File: src/rtl/uart_loopback_top.sv
`default_nettype none
// ============================================================================
//  Module      : uart_loopback_top
//  Description : UART transmitter with internal loopback into a UART receiver.
//                Frame is start(0), D0..D7 LSB first, optional even parity,
//                stop(1). The receiver listens only to the transmitter's
//                TXD output through a 2-FF synchronizer.
//                Define UART_PARITY_EN for an 11-bit frame with even parity;
//                leave it undefined for a 10-bit frame (Parity_error tied 0).
//  Revision    : 1.0 - initial release
// ============================================================================
module uart_loopback_top #(
  parameter int CLK_FREQ  = 50_000_000,
  parameter int BAUD_RATE = 9600
) (
  input  logic       clk,
  input  logic       reset,
  input  logic       transmit,
  input  logic [7:0] TX_Data,
  output logic       TXD,
  output logic       busy,
  output logic [7:0] RX_Data,
  output logic       Valid_rx,
  output logic       Parity_error,
  output logic       Stop_error
);

  // Clocks per bit and the counter terminal values derived from it.
  localparam int c_DIV   = CLK_FREQ / BAUD_RATE;
  localparam int c_CNT_W = (c_DIV > 2) ? $clog2(c_DIV) : 1;
  localparam logic [c_CNT_W-1:0] c_BIT_END  = c_CNT_W'(c_DIV - 1);
  localparam logic [c_CNT_W-1:0] c_HALF_END = c_CNT_W'((c_DIV / 2) - 1);

  typedef enum logic [2:0] {
    ST_IDLE   = 3'd0,
    ST_START  = 3'd1,
    ST_DATA   = 3'd2,
    ST_PARITY = 3'd3,
    ST_STOP   = 3'd4
  } uart_state_t;

  // --------------------------------------------------------------------------
  // Transmitter
  // --------------------------------------------------------------------------
  uart_state_t          r_tx_state;
  uart_state_t          w_tx_state;
  logic [c_CNT_W-1:0]   r_tx_cnt;
  logic [c_CNT_W-1:0]   w_tx_cnt;
  logic [2:0]           r_tx_idx;
  logic [2:0]           w_tx_idx;
  logic [7:0]           r_tx_data;
  logic [7:0]           w_tx_data;
  logic                 r_tx_txd;
  logic                 w_tx_txd;
  logic                 r_tx_busy;
  logic                 w_tx_busy;
  logic                 w_tx_bit_end;

  assign w_tx_bit_end = (r_tx_cnt == c_BIT_END);

  // TX next-state logic; the line level is decoded from the state being
  // entered so TXD and busy come straight out of flops.
  always_comb begin
    w_tx_state = r_tx_state;
    w_tx_cnt   = r_tx_cnt;
    w_tx_idx   = r_tx_idx;
    w_tx_data  = r_tx_data;
    case (r_tx_state)
      ST_IDLE: begin
        if (transmit) begin
          w_tx_state = ST_START;
          w_tx_cnt   = '0;
          w_tx_idx   = 3'd0;
          w_tx_data  = TX_Data;
        end
      end
      ST_START: begin
        if (w_tx_bit_end) begin
          w_tx_state = ST_DATA;
          w_tx_cnt   = '0;
          w_tx_idx   = 3'd0;
        end else begin
          w_tx_cnt = r_tx_cnt + 1'b1;
        end
      end
      ST_DATA: begin
        if (w_tx_bit_end) begin
          w_tx_cnt = '0;
          if (r_tx_idx == 3'd7) begin
`ifdef UART_PARITY_EN
            w_tx_state = ST_PARITY;
`else
            w_tx_state = ST_STOP;
`endif
          end else begin
            w_tx_idx = r_tx_idx + 3'd1;
          end
        end else begin
          w_tx_cnt = r_tx_cnt + 1'b1;
        end
      end
      ST_PARITY: begin
        if (w_tx_bit_end) begin
          w_tx_state = ST_STOP;
          w_tx_cnt   = '0;
        end else begin
          w_tx_cnt = r_tx_cnt + 1'b1;
        end
      end
      ST_STOP: begin
        if (w_tx_bit_end) begin
          w_tx_state = ST_IDLE;
          w_tx_cnt   = '0;
        end else begin
          w_tx_cnt = r_tx_cnt + 1'b1;
        end
      end
      default: begin
        w_tx_state = ST_IDLE;
        w_tx_cnt   = '0;
      end
    endcase

    w_tx_txd  = 1'b1;
    w_tx_busy = 1'b1;
    case (w_tx_state)
      ST_IDLE:   w_tx_busy = 1'b0;
      ST_START:  w_tx_txd  = 1'b0;
      ST_DATA:   w_tx_txd  = w_tx_data[w_tx_idx];
      ST_PARITY: w_tx_txd  = ^w_tx_data;
      default:   w_tx_txd  = 1'b1;
    endcase
  end

  // TX state and output registers.
  always_ff @(posedge clk) begin
    if (reset) begin
      r_tx_state <= ST_IDLE;
      r_tx_cnt   <= '0;
      r_tx_idx   <= 3'd0;
      r_tx_data  <= 8'h00;
      r_tx_txd   <= 1'b1;
      r_tx_busy  <= 1'b0;
    end else begin
      r_tx_state <= w_tx_state;
      r_tx_cnt   <= w_tx_cnt;
      r_tx_idx   <= w_tx_idx;
      r_tx_data  <= w_tx_data;
      r_tx_txd   <= w_tx_txd;
      r_tx_busy  <= w_tx_busy;
    end
  end

  assign TXD  = r_tx_txd;
  assign busy = r_tx_busy;

  // --------------------------------------------------------------------------
  // Receiver
  // --------------------------------------------------------------------------
  logic r_sync1;
  logic r_sync2;
  logic r_line_d;
  logic w_fall;

  // Two-stage synchronizer plus one delayed copy for falling-edge detection;
  // all reset to the idle-high line level so reset never looks like a start.
  always_ff @(posedge clk) begin
    if (reset) begin
      r_sync1  <= 1'b1;
      r_sync2  <= 1'b1;
      r_line_d <= 1'b1;
    end else begin
      r_sync1  <= r_tx_txd;
      r_sync2  <= r_sync1;
      r_line_d <= r_sync2;
    end
  end

  assign w_fall = r_line_d & ~r_sync2;

  uart_state_t          r_rx_state;
  uart_state_t          w_rx_state;
  logic [c_CNT_W-1:0]   r_rx_cnt;
  logic [c_CNT_W-1:0]   w_rx_cnt;
  logic [2:0]           r_rx_idx;
  logic [2:0]           w_rx_idx;
  logic [7:0]           r_rx_shift;
  logic [7:0]           w_rx_shift;
  logic [7:0]           r_rx_data;
  logic [7:0]           w_rx_data;
  logic                 r_rx_valid;
  logic                 w_rx_valid;
  logic                 r_rx_serr;
  logic                 w_rx_serr;
  logic                 w_rx_bit_end;
`ifdef UART_PARITY_EN
  logic                 r_rx_par;
  logic                 w_rx_par;
  logic                 r_rx_perr;
  logic                 w_rx_perr;
`endif

  assign w_rx_bit_end = (r_rx_cnt == c_BIT_END);

  // RX next-state logic: half-bit start qualification, then one sample per
  // bit period so every sample lands near mid-bit.
  always_comb begin
    w_rx_state = r_rx_state;
    w_rx_cnt   = r_rx_cnt;
    w_rx_idx   = r_rx_idx;
    w_rx_shift = r_rx_shift;
    w_rx_data  = r_rx_data;
    w_rx_valid = 1'b0;
    w_rx_serr  = r_rx_serr;
`ifdef UART_PARITY_EN
    w_rx_par   = r_rx_par;
    w_rx_perr  = r_rx_perr;
`endif
    case (r_rx_state)
      ST_IDLE: begin
        if (w_fall) begin
          w_rx_state = ST_START;
          w_rx_cnt   = '0;
        end
      end
      ST_START: begin
        if (r_rx_cnt == c_HALF_END) begin
          w_rx_cnt = '0;
          w_rx_idx = 3'd0;
          // A line that is high again at mid-start was only a glitch.
          w_rx_state = r_sync2 ? ST_IDLE : ST_DATA;
        end else begin
          w_rx_cnt = r_rx_cnt + 1'b1;
        end
      end
      ST_DATA: begin
        if (w_rx_bit_end) begin
          w_rx_cnt   = '0;
          w_rx_shift = {r_sync2, r_rx_shift[7:1]};
          if (r_rx_idx == 3'd7) begin
`ifdef UART_PARITY_EN
            w_rx_state = ST_PARITY;
`else
            w_rx_state = ST_STOP;
`endif
          end else begin
            w_rx_idx = r_rx_idx + 3'd1;
          end
        end else begin
          w_rx_cnt = r_rx_cnt + 1'b1;
        end
      end
`ifdef UART_PARITY_EN
      ST_PARITY: begin
        if (w_rx_bit_end) begin
          w_rx_cnt   = '0;
          w_rx_par   = r_sync2;
          w_rx_state = ST_STOP;
        end else begin
          w_rx_cnt = r_rx_cnt + 1'b1;
        end
      end
`endif
      ST_STOP: begin
        if (w_rx_bit_end) begin
          w_rx_cnt   = '0;
          w_rx_state = ST_IDLE;
          // The byte is delivered even when the frame carries an error.
          w_rx_data  = r_rx_shift;
          w_rx_valid = 1'b1;
          w_rx_serr  = ~r_sync2;
`ifdef UART_PARITY_EN
          w_rx_perr  = r_rx_par ^ (^r_rx_shift);
`endif
        end else begin
          w_rx_cnt = r_rx_cnt + 1'b1;
        end
      end
      default: begin
        w_rx_state = ST_IDLE;
        w_rx_cnt   = '0;
      end
    endcase
  end

  // RX state and output registers.
  always_ff @(posedge clk) begin
    if (reset) begin
      r_rx_state <= ST_IDLE;
      r_rx_cnt   <= '0;
      r_rx_idx   <= 3'd0;
      r_rx_shift <= 8'h00;
      r_rx_data  <= 8'h00;
      r_rx_valid <= 1'b0;
      r_rx_serr  <= 1'b0;
`ifdef UART_PARITY_EN
      r_rx_par   <= 1'b0;
      r_rx_perr  <= 1'b0;
`endif
    end else begin
      r_rx_state <= w_rx_state;
      r_rx_cnt   <= w_rx_cnt;
      r_rx_idx   <= w_rx_idx;
      r_rx_shift <= w_rx_shift;
      r_rx_data  <= w_rx_data;
      r_rx_valid <= w_rx_valid;
      r_rx_serr  <= w_rx_serr;
`ifdef UART_PARITY_EN
      r_rx_par   <= w_rx_par;
      r_rx_perr  <= w_rx_perr;
`endif
    end
  end

  assign RX_Data    = r_rx_data;
  assign Valid_rx   = r_rx_valid;
  assign Stop_error = r_rx_serr;
`ifdef UART_PARITY_EN
  assign Parity_error = r_rx_perr;
`else
  assign Parity_error = 1'b0;
`endif

endmodule
`default_nettype wire

File: config.mk
export PLATFORM = asap7
export DESIGN_NAME = uart_loopback_top
export DESIGN_NICKNAME = d
export VERILOG_FILES = /design/src/rtl/uart_loopback_top.sv
export SDC_FILE = /design/constraint.sdc
export NUM_CORES = 1
export LEC_CHECK = 0
export ABC_AREA = 0
export BUFFER_PORTS_ARGS = -buffer_cell BUFx4_ASAP7_75t_R
export CORE_MARGIN = 2
export CORE_UTILIZATION = 55
export CORNER = TC
export DETAILED_ROUTE_END_ITERATION = 12
export PLACE_DENSITY_LB_ADDON = 0.05
export RECOVER_POWER = 50
export SYNTH_ARGS = -nofsm -noshare
export SYNTH_HDL_FRONTEND = slang
export SYNTH_SLANG_ARGS = --single-unit
File: constraint.sdc
# times in ps, capacitances in fF
create_clock -name clk -period 490 [get_ports clk]
set_input_delay 98 -clock clk [delete_from_list [all_inputs] [get_ports clk]]
set_output_delay 98 -clock clk [all_outputs]
set_load 3 [all_outputs]
==> impl_results.md, run 1 <==
* Status: completed
* Crit Path Category: register to register
* Slowest stage delay, CP at 92 ps
* Syn nets at 420
* Die W at 13.7 um
* I/O pin count at 24
* Vias per cell at 6.80
* Cell with the most instances after synthesis: DFFHQNx1
* WL/cell at 1.63 um
* Cts hold-fix bufs at 0
* Setup violators final at 0
* Worst reg2reg path depth at 9
* Slowest cell on crit path: DFFHQNx1
* Synth area leaders: DFFHQNx1, NAND2x1, AND3x1, OA211x2, AND2x2
* Post-route clock period utilization at 0.801
* GRT Total Usage at 0.0540
* Power Total at 399 uW
* Worst rel slew slack at 0.652
* Routability congestion estimate at 0.557
* Post-CTS sizing at 0
* Worst-path clk slew at 37 ps
* Fmax at 2550 MHz
* Drt drc at 0
* Number of diodes at 0
* Yosys cell types at 32
* Routed wire length at 819 um
* Synth Register Bits at 69
* Worst skew pair latency at 66 ps
* Crit path max fanout at 12
* Vias in the first global route at 3154
* Max-cap violations at 0
* Congestion Overflow GR at 0
* Yosys top cell area share at 0.385
* Post-Syn Area at 52.3 sq um
* Fraction of layout instances using a drive strength above 1 at 0.292
* Slew Viols, Final at 0
* TritonCTS sink count at 69
* M4 WL post-DR at 37 um
* Synth area leader: DFFHQNx1
* P&R area growth vs syn at 10.8%
* Sum of negative setup slack at 0 ps
* Static leakage at 53.4 nW
* Hold depth at 1
* Num CTS Buffers at 9
* Synth Flop Type: DFFHQNx1
* Post-synth ARST share at 0
* Die ar. at 189 sq um
* Worst Clk Skew at 7.49 ps
* Largest net degree at the start of global routing at 34
* Final ANT Viol Nets at 0
* First-pass iteration count of the detailed router at 3
* CP endpoint kind: register
* RSZ-0062 raised after global routing: no
* CP dominant cell by count: AOI211x1
* Cell Chain, Critical Path: AND4x1, BUFx2, BUFx3, NOR2x1, AO21x1, AOI211x1, AOI211x1, OA211x2, OR3x1
* Postcts setup bufs at 0
* Critical path arrival at 454 ps
* Vias post-DR at 3416
* Worst Path Required at 552 ps
* Area occupied by multi-input gates at 28.7 sq um
* Average cell area after synthesis at 0.128 sq um
* CORE AREA at 91.3 sq um
* Max VDD drop at 0.00242 V
* H-tree depth at 3
* Clock buffer depth at 2
* WL M2 at 380 um
* Final number of hold-violating endpoints at 0
* Global-route wire length before repair at 1.40 mm
* Post-synthesis sequential area ratio at 0.385
* Min Tclk post-route at 392 ps
* R2r setup slk at 98 ps
* M3 wire length at 383 um
* Post-Syn Instances at 409
* Fillers at 518
* Final net count at 438
* Critical Path Start Type: register
* Die height at 13.7 um
* Row Count at 35
* CTS tree: built
* P per Cell Area at 6890 nW/um^2
* DRT iter0 DRCs at 132
* Hold Path Class: register to register
* Initial Util at 0.572
* Slew @ Worst Pin at 111 ps
* Seq. cell area at 20.1 sq um
* Clock root cell: BUFx2
* Input/output buffers at 22
* Yosys warning total at 1
* Post-DP HPWL at 609 um
* Synth top cells by count: DFFHQNx1, INVx1, NAND2x1
## where the power goes
| part | total [mW] | leakage (nW) | internal, mW | switching, mW |
|---|---|---|---|---|
| Sequential | 0.181 | 15.2 | 0.174 | 0.00710 |
| Clock | 0.152 | 3.25 | 0.0862 | 0.0660 |
| Combinational | 0.0662 | 35.0 | 0.0336 | 0.0326 |
| Total | 0.399 | 53.4 | 0.294 | 0.106 |
## per-layer routing
metal | part of all wire | vias to the layer above | track usage
M7 | 0 | - | 0
M6 | 0 | 0 | 0
M5 | 0.023 | 0 | 0.0173
M4 | 0.045 | 24 | 0.0128
M3 | 0.47 | 115 | 0.100
M2 | 0.46 | 1851 | 0.133
M1 | - | 1426 | -
## area by class of cell
cell class,count,area share
repair buffers,25,0.0423
well taps,70,0.0352
clock inverters,3,0.00856
inverters,46,0.0347
flip-flops and latches,69,0.347
multi-input cells,275,0.495
clock buffers,13,0.0360
tie cells,1,0.000755
## through the flow
step                hold slack (ps)  setup WS (ps)  std cells  cell area (sq um)   util
floorplan                      45.7            148        409               52.3      -
global placement               47.1           89.8        486               55.4  0.607
detailed placement             46.4           84.3        486               55.4  0.607
CTS                            45.4            104        502               58.0  0.635
global route                   46.7           80.2        502               57.9  0.634
finish                         45.2           97.5        502               57.9  0.634
## layout by cell type, fill, tap and decap left out, types with 5 or more instances in the layout
cell / instances
AND2x2: 27
AND3x1: 33
AND4x1: 6
AO21x1: 23
AOI211x1: 5
AOI21x1: 7
BUFx2: 12
BUFx4: 21
DFFHQNx1: 69
INVx1: 46
NAND2x1: 44
NOR2x1: 17
OA211x2: 23
OA21x2: 6
OAI21x1: 9
OR3x1: 24
OR5x1: 5
XNOR2x2: 12
XOR2x2: 10
## cell families (layout without fill, tap and decap cells)
logic type,count (synthesis),in the layout,share of synthesized area
AO/OA/AOI/OAI,81,81,0.180
XOR/XNOR,23,23,0.0708
buffers and inverters,64,87,0.0658
flip-flops,69,69,0.385
other,1,1,0.000837
AND/OR/NAND/NOR,171,171,0.298
## registers in the layout (all words and copies together), names as in the netlist
| name | flops |
|---|---|
| busy | 1 |
| r_line_d | 1 |
| r_rx_idx | 3 |
| r_tx_cnt | 13 |
| r_tx_idx | 3 |
| r_sync1 | 1 |
| TXD | 1 |
| Valid_rx | 1 |
| r_tx_data | 8 |
| r_rx_state | 3 |
| r_tx_state | 3 |
| Stop_error | 1 |
| r_sync2 | 1 |
| RX_Data | 8 |
| r_rx_cnt | 13 |
| r_rx_shift | 8 |
## critical path: cells and delay by family, from the launching register on
| family | cells | cell delay [ps] |
|---|---|---|
| buffers and inverters | 2 | 74 |
| DFF | 1 | 92 |
| and+or+nand+nor | 3 | 127 |
| AOI/OAI and AO/OA | 4 | 94 |
## path summary, 6_finish.rpt
check                                          end                     start
worst max-delay path                TXD$_SDFF_PP1_  r_tx_state[2]$_SDFF_PP0_
worst min-delay path            r_sync2$_SDFF_PP1_        r_sync1$_SDFF_PP1_
worst max register to register      TXD$_SDFF_PP1_  r_tx_state[2]$_SDFF_PP0_
worst min register to register  r_sync2$_SDFF_PP1_        r_sync1$_SDFF_PP1_
(Power assumes the default switching activity.)
==> run 2, diff against run 1 <==
==> constraint.sdc (replaced) <==
# times in ps, capacitances in fF
create_clock -name clk -period 390 [get_ports clk]
set_input_delay 78 -clock clk [delete_from_list [all_inputs] [get_ports clk]]
set_output_delay 78 -clock clk [all_outputs]
set_load 3 [all_outputs]
==> run 2 against run 1 <==
Via count fell by 0.91%. Critical path depth down 2. Worst hold slack worse by 5.3 ps. Total power up 6.7%. Flip-flop and latch count unchanged.
==> impl_results.md, run 2 (synthesis results as in run 1) <==
* Slowest stage delay, CP at 81 ps
* CTS tree: built
* Routability congestion estimate at 0.542
* Slew @ Worst Pin at 109 ps
* Max Used Layer: M5
* Final ANT Viol Nets at 0
* Slowest cell on crit path: DFFHQNx1
* Fmax at 2690 MHz
* P per Cell Area at 7490 nW/um^2
* DRT iter0 DRCs at 134
* Sum of negative setup slack at 0 ps
* Crit path max fanout at 6
* Most common cell after layout, fill and taps aside: DFFHQNx1
* Worst-path clk slew at 36 ps
* Setup WS pre-CTS at 29.5 ps
* Worst rel slew slack at 0.661
* CORE AREA at 91.3 sq um
* Post-DP HPWL at 597 um
* CP dominant cell by count: OR3x1
* Max VDD drop at 0.00222 V
* H-tree depth at 3
* Seq. cell area at 20.1 sq um
* Critical path arrival at 423 ps
* Cell count along the critical path at 7
* Post-route clock period utilization at 0.953
* Commonest cells after routing, fill and taps aside: DFFHQNx1, INVx1, NAND2x1
* WL M2 at 374 um
* Drt drc at 0
* Max-cap violations at 0
* Worst Path Required at 441 ps
* Congestion Overflow GR at 0
* Vias in the first global route at 3152
* RSZ-0062 raised after global routing: no
* Clock root cell: BUFx2
* Count of non-filler cells in the finished layout at 504
* R2r setup slk at 18 ps
* Global-route wire length before repair at 1.39 mm
* Number of diodes at 0
* Post-CTS sizing at 0
* Cell Chain, Critical Path: OR3x1, AO21x1, OR4x1, OR5x1, OR3x1, XNOR2x1, AND2x2
* Largest net degree at the start of global routing at 34
* Status: completed
* Vias per cell at 6.72
* Worst Clk Skew at 7.01 ps
* Cell family with most CP delay: simple AND/OR/NAND/NOR gates
* M4 WL post-DR at 39 um
* Setup violators final at 0
* First-pass iteration count of the detailed router at 2
* Die height at 13.7 um
* P&R area growth vs syn at 8.70%
* Worst reg2reg path depth at 7
* Static leakage at 52.0 nW
* Hold Path Class: input port to register
* Final number of hold-violating endpoints at 0
* Hold depth at 2
* Cts hold-fix bufs at 0
* GRT Total Usage at 0.0537
* Vias post-DR at 3385
* Fillers at 491
* Initial Util at 0.572
* Crit path buffers/inverters at 0
* Min Tclk post-route at 372 ps
* Critical Path Start Type: register
* Largest registers: r_rx_cnt x13, r_tx_cnt x13
* Crit Path Category: register to register
* Final net count at 440
* Input/output buffers at 22
* Die W at 13.7 um
* Num CTS Buffers at 9
* Die ar. at 189 sq um
* Fraction of layout instances using a drive strength above 1 at 0.295
* I/O pin count at 24
* Area occupied by multi-input gates at 28.7 sq um
* Postcts setup bufs at 0
* M3 wire length at 372 um
* CP endpoint kind: register
* Row Count at 35
* Routed wire length at 809 um
* Post-placement cell count at 488
* Worst setup margin at 18.3 ps
* TritonCTS sink count at 69
* Worst skew pair latency at 66 ps
* Clock buffer depth at 2
* Slew Viols, Final at 0
* WL/cell at 1.61 um
## run 2: changes by cell type in the layout (fill, tap and decap cells not counted), sizes merged
cell and delta:
INV +3, CKINVDC -1
## run 2: final timing paths
check	start	end
setup reg to reg	r_tx_cnt[0]$_SDFFE_PP0P_	r_tx_cnt[12]$_SDFFE_PP0P_
setup / recovery	r_tx_cnt[0]$_SDFFE_PP0P_	r_tx_cnt[12]$_SDFFE_PP0P_
hold / removal	reset	r_rx_idx[1]$_SDFFE_PP0P_
hold reg to reg	r_sync1$_SDFF_PP1_	r_sync2$_SDFF_PP1_
## run 2: worst register-to-register path: stages, from the launching register on
cell and delay, ps:
DFFHQNx1 81, OR3x1 39, AO21x1 35, OR4x1 56, OR5x1 69, OR3x1 43, XNOR2x1 14, AND2x2 21
## run 2: cell type report
type                    count  share of cell area
tie cells                   1            0.000770
flip-flops and latches     69               0.354
well taps                  70              0.0359
clock buffers              11              0.0149
repair buffers             27              0.0472
inverters                  46              0.0354
clock inverters             5             0.00744
multi-input cells         275               0.504
## run 2: report_power, final
group	switching [mW]	leakage, nW	total, mW	internal [mW]
Combinational	0.0416	35.5	0.0841	0.0425
Sequential	0.00823	15.2	0.227	0.218
Clock	0.0785	1.30	0.115	0.0366
Total	0.128	52.0	0.426	0.297
## run 2: through the flow
step                      instance area, sq um  hold WS, ps  power (mW)   util
after floorplan                           52.3         45.7       0.311      -
after global placement                    55.6         47.6       0.320  0.609
after detailed placement                  55.6         46.4       0.320  0.609
after CTS                                 56.9         35.3       0.428  0.623
after global routing                      56.8         37.6       0.439  0.622
final                                     56.8         40.0       0.426  0.622
## run 2: routing by layer
| layer | vias up | track usage |
|---|---|---|
| M4 | 24 | 0.0157 |
| M5 | 0 | 0.0175 |
| M3 | 109 | 0.0992 |
| M7 | - | 0 |
| M1 | 1429 | - |
| M6 | 0 | 0 |
| M2 | 1823 | 0.129 |
==> run 3, diff against run 2 <==
--- a/config.mk
+++ b/config.mk
@@ -7,12 +7,15 @@
 export LEC_CHECK = 0
 export ABC_AREA = 0
 export BUFFER_PORTS_ARGS = -buffer_cell BUFx4_ASAP7_75t_R
+export CORE_ASPECT_RATIO = 0.8
 export CORE_MARGIN = 2
 export CORE_UTILIZATION = 55
 export CORNER = TC
+export CTS_CLUSTER_SIZE = 24
 export DETAILED_ROUTE_END_ITERATION = 12
 export PLACE_DENSITY_LB_ADDON = 0.05
 export RECOVER_POWER = 50
+export REMOVE_ABC_BUFFERS = 1
 export SYNTH_ARGS = -nofsm -noshare
 export SYNTH_HDL_FRONTEND = slang
 export SYNTH_SLANG_ARGS = --single-unit
==> run 3 against run 2 <==
Sequential share of layout area shrank 0.52 points. Sequential power about the same. Largest cell class unchanged. Highest routed layer unchanged. Clock-buffer cell count increased by 5. Flip-flop and latch count unchanged. Via count grew 2.0%. Combinational power hardly changed. Total power is 17% higher.
==> impl_results.md, run 3 (synthesis results as in run 1) <==
* Static leakage at 53.7 nW
* Largest net degree at the start of global routing at 34
* Vias per cell at 6.93
* First-pass iteration count of the detailed router at 3
* Die height at 12.7 um
* CORE AREA at 90.4 sq um
* Max VDD drop at 0.00354 V
* CP endpoint kind: register
* TritonCTS sink count at 69
* Placed Instance Area at 55.5 sq um
* Worst skew pair latency at 62 ps
* GRT Total Usage at 0.0547
* Cell area after layout at 57.7 sq um
* I/O pin count at 24
* Post-DP HPWL at 625 um
* Critical path arrival at 417 ps
* RSZ-0062 raised after global routing: no
* Sum of negative setup slack at 0 ps
* Slowest stage delay, CP at 78 ps
* Cts hold-fix bufs at 0
* Crit path buffers/inverters at 0
* Worst rel slew slack at 0.661
* Area occupied by multi-input gates at 28.7 sq um
* Post-route clock period utilization at 0.941
* Post-layout util at 0.638
* Vias post-DR at 3452
* Seq. cell area at 20.1 sq um
* Die ar. at 190 sq um
* Die W at 14.9 um
* Congestion Overflow GR at 0
* Post-CTS sizing at 0
* Initial Util at 0.578
* H-tree depth at 3
* Clock root cell: BUFx4
* Input/output buffers at 22
* WL/cell at 1.66 um
* Worst Clk Skew at 3.96 ps
* CP dominant cell by count: OR3x1
* DRT iter0 DRCs at 67
* Min Tclk post-route at 367 ps
* Drt drc at 0
* Routed wire length at 826 um
* Crit path max fanout at 6
* Critical Path Start Type: register
* Status: completed
* Commonest cells after routing, fill and taps aside: DFFHQNx1, INVx1, NAND2x1
* P per Cell Area at 8600 nW/um^2
* Slowest cell on crit path: DFFHQNx1
* Final number of hold-violating endpoints at 0
* Final net count at 442
* Worst Path Required at 440 ps
* Clock buffer depth at 2
* Number of diodes at 0
* Hold Path Class: input port to register
* Worst-path clk slew at 22 ps
* P&R area growth vs syn at 10.3%
* Fraction of layout instances using a drive strength above 1 at 0.298
* Most common cell after layout, fill and taps aside: DFFHQNx1
* Cell Chain, Critical Path: OR3x1, AO21x1, OR4x1, OR5x1, OR3x1, XNOR2x1, AND2x2
* Slew Viols, Final at 0
* Postcts setup bufs at 0
* Post-placement cell count at 482
* Num CTS Buffers at 9
* Vias in the first global route at 3149
* CTS tree: built
* Fillers at 496
* Max-cap violations at 0
* Largest registers: r_rx_cnt x13, r_tx_cnt x13
* Slew @ Worst Pin at 109 ps
* Routability congestion estimate at 0.579
* Power Total at 496 uW
* Setup violators final at 0
* Cell family with most CP delay: simple AND/OR/NAND/NOR gates
* Global-route wire length before repair at 1.41 mm
* Crit Path Category: register to register
* Final ANT Viol Nets at 0
* Count of non-filler cells in the finished layout at 498
* Row Count at 31
* Fmax at 2730 MHz
run 3: changes by cell type in the layout (fill, tap and decap cells not counted):
cell	change
BUFx10	+3
BUFx2	-6
BUFx24	+1
BUFx4	+9
BUFx4f	+1
BUFx6f	-1
INVx3	-3
INVx5	-2
run 3: worst reg2reg max path: cells and delay by family (launching register included):
kind	cells	stage delay, ps
and+or+nand+nor	5	227
AOI/OAI and AO/OA	1	36
xor gates and xnor gates	1	14
DFF	1	78
run 3: per-stage QoR:
| stage | setup slack [ps] | hold slack (ps) |
|---|---|---|
| 2_1_floorplan | 8.11 | 45.7 |
| 3_3_place_gp | 34.3 | 46.0 |
| 3_5_place_dp | 29.9 | 47.4 |
| 4_1_cts | 30.7 | 40.0 |
| 5_1_grt | 15.2 | 43.3 |
| 6_report | 23.1 | 46.2 |
run 3: layer usage:
| metal | track usage | vias to the layer above | routed length (um) |
|---|---|---|---|
| M5 | 0.0165 | 0 | 17 |
| M7 | 0 | - | 0 |
| M3 | 0.0962 | 163 | 364 |
| M6 | 0 | 0 | 0 |
| M2 | 0.134 | 1836 | 381 |
| M1 | - | 1433 | - |
| M4 | 0.0212 | 20 | 61 |
run 3: final cells by class:
| cell class | instances | share of cell area |
|---|---|---|
| inverters | 46 | 0.0349 |
| well taps | 62 | 0.0313 |
| tie cells | 1 | 0.000758 |
| clock buffers | 16 | 0.0394 |
| multi-input cells | 275 | 0.497 |
| repair buffers | 29 | 0.0478 |
| flip-flops and latches | 69 | 0.349 |
run 3: final timing paths:
kind / cells after the start / from / slack (ps) / endpoint
worst min-delay path: 2 / reset / 46 / r_rx_idx[1]$_SDFFE_PP0P_
worst max-delay path: 7 / r_tx_cnt[0]$_SDFFE_PP0P_ / 23 / r_tx_cnt[12]$_SDFFE_PP0P_
worst min register to register: 1 / r_sync1$_SDFF_PP1_ / 47 / r_sync2$_SDFF_PP1_
worst max register to register: 7 / r_tx_cnt[0]$_SDFFE_PP0P_ / 23 / r_tx_cnt[12]$_SDFFE_PP0P_
run 3: where the power goes:
| group | internal [mW] | switching (mW) |
|---|---|---|
| logic | 0.0426 | 0.0416 |
| registers | 0.219 | 0.00850 |
| clock network | 0.111 | 0.0738 |
| total | 0.372 | 0.124 |
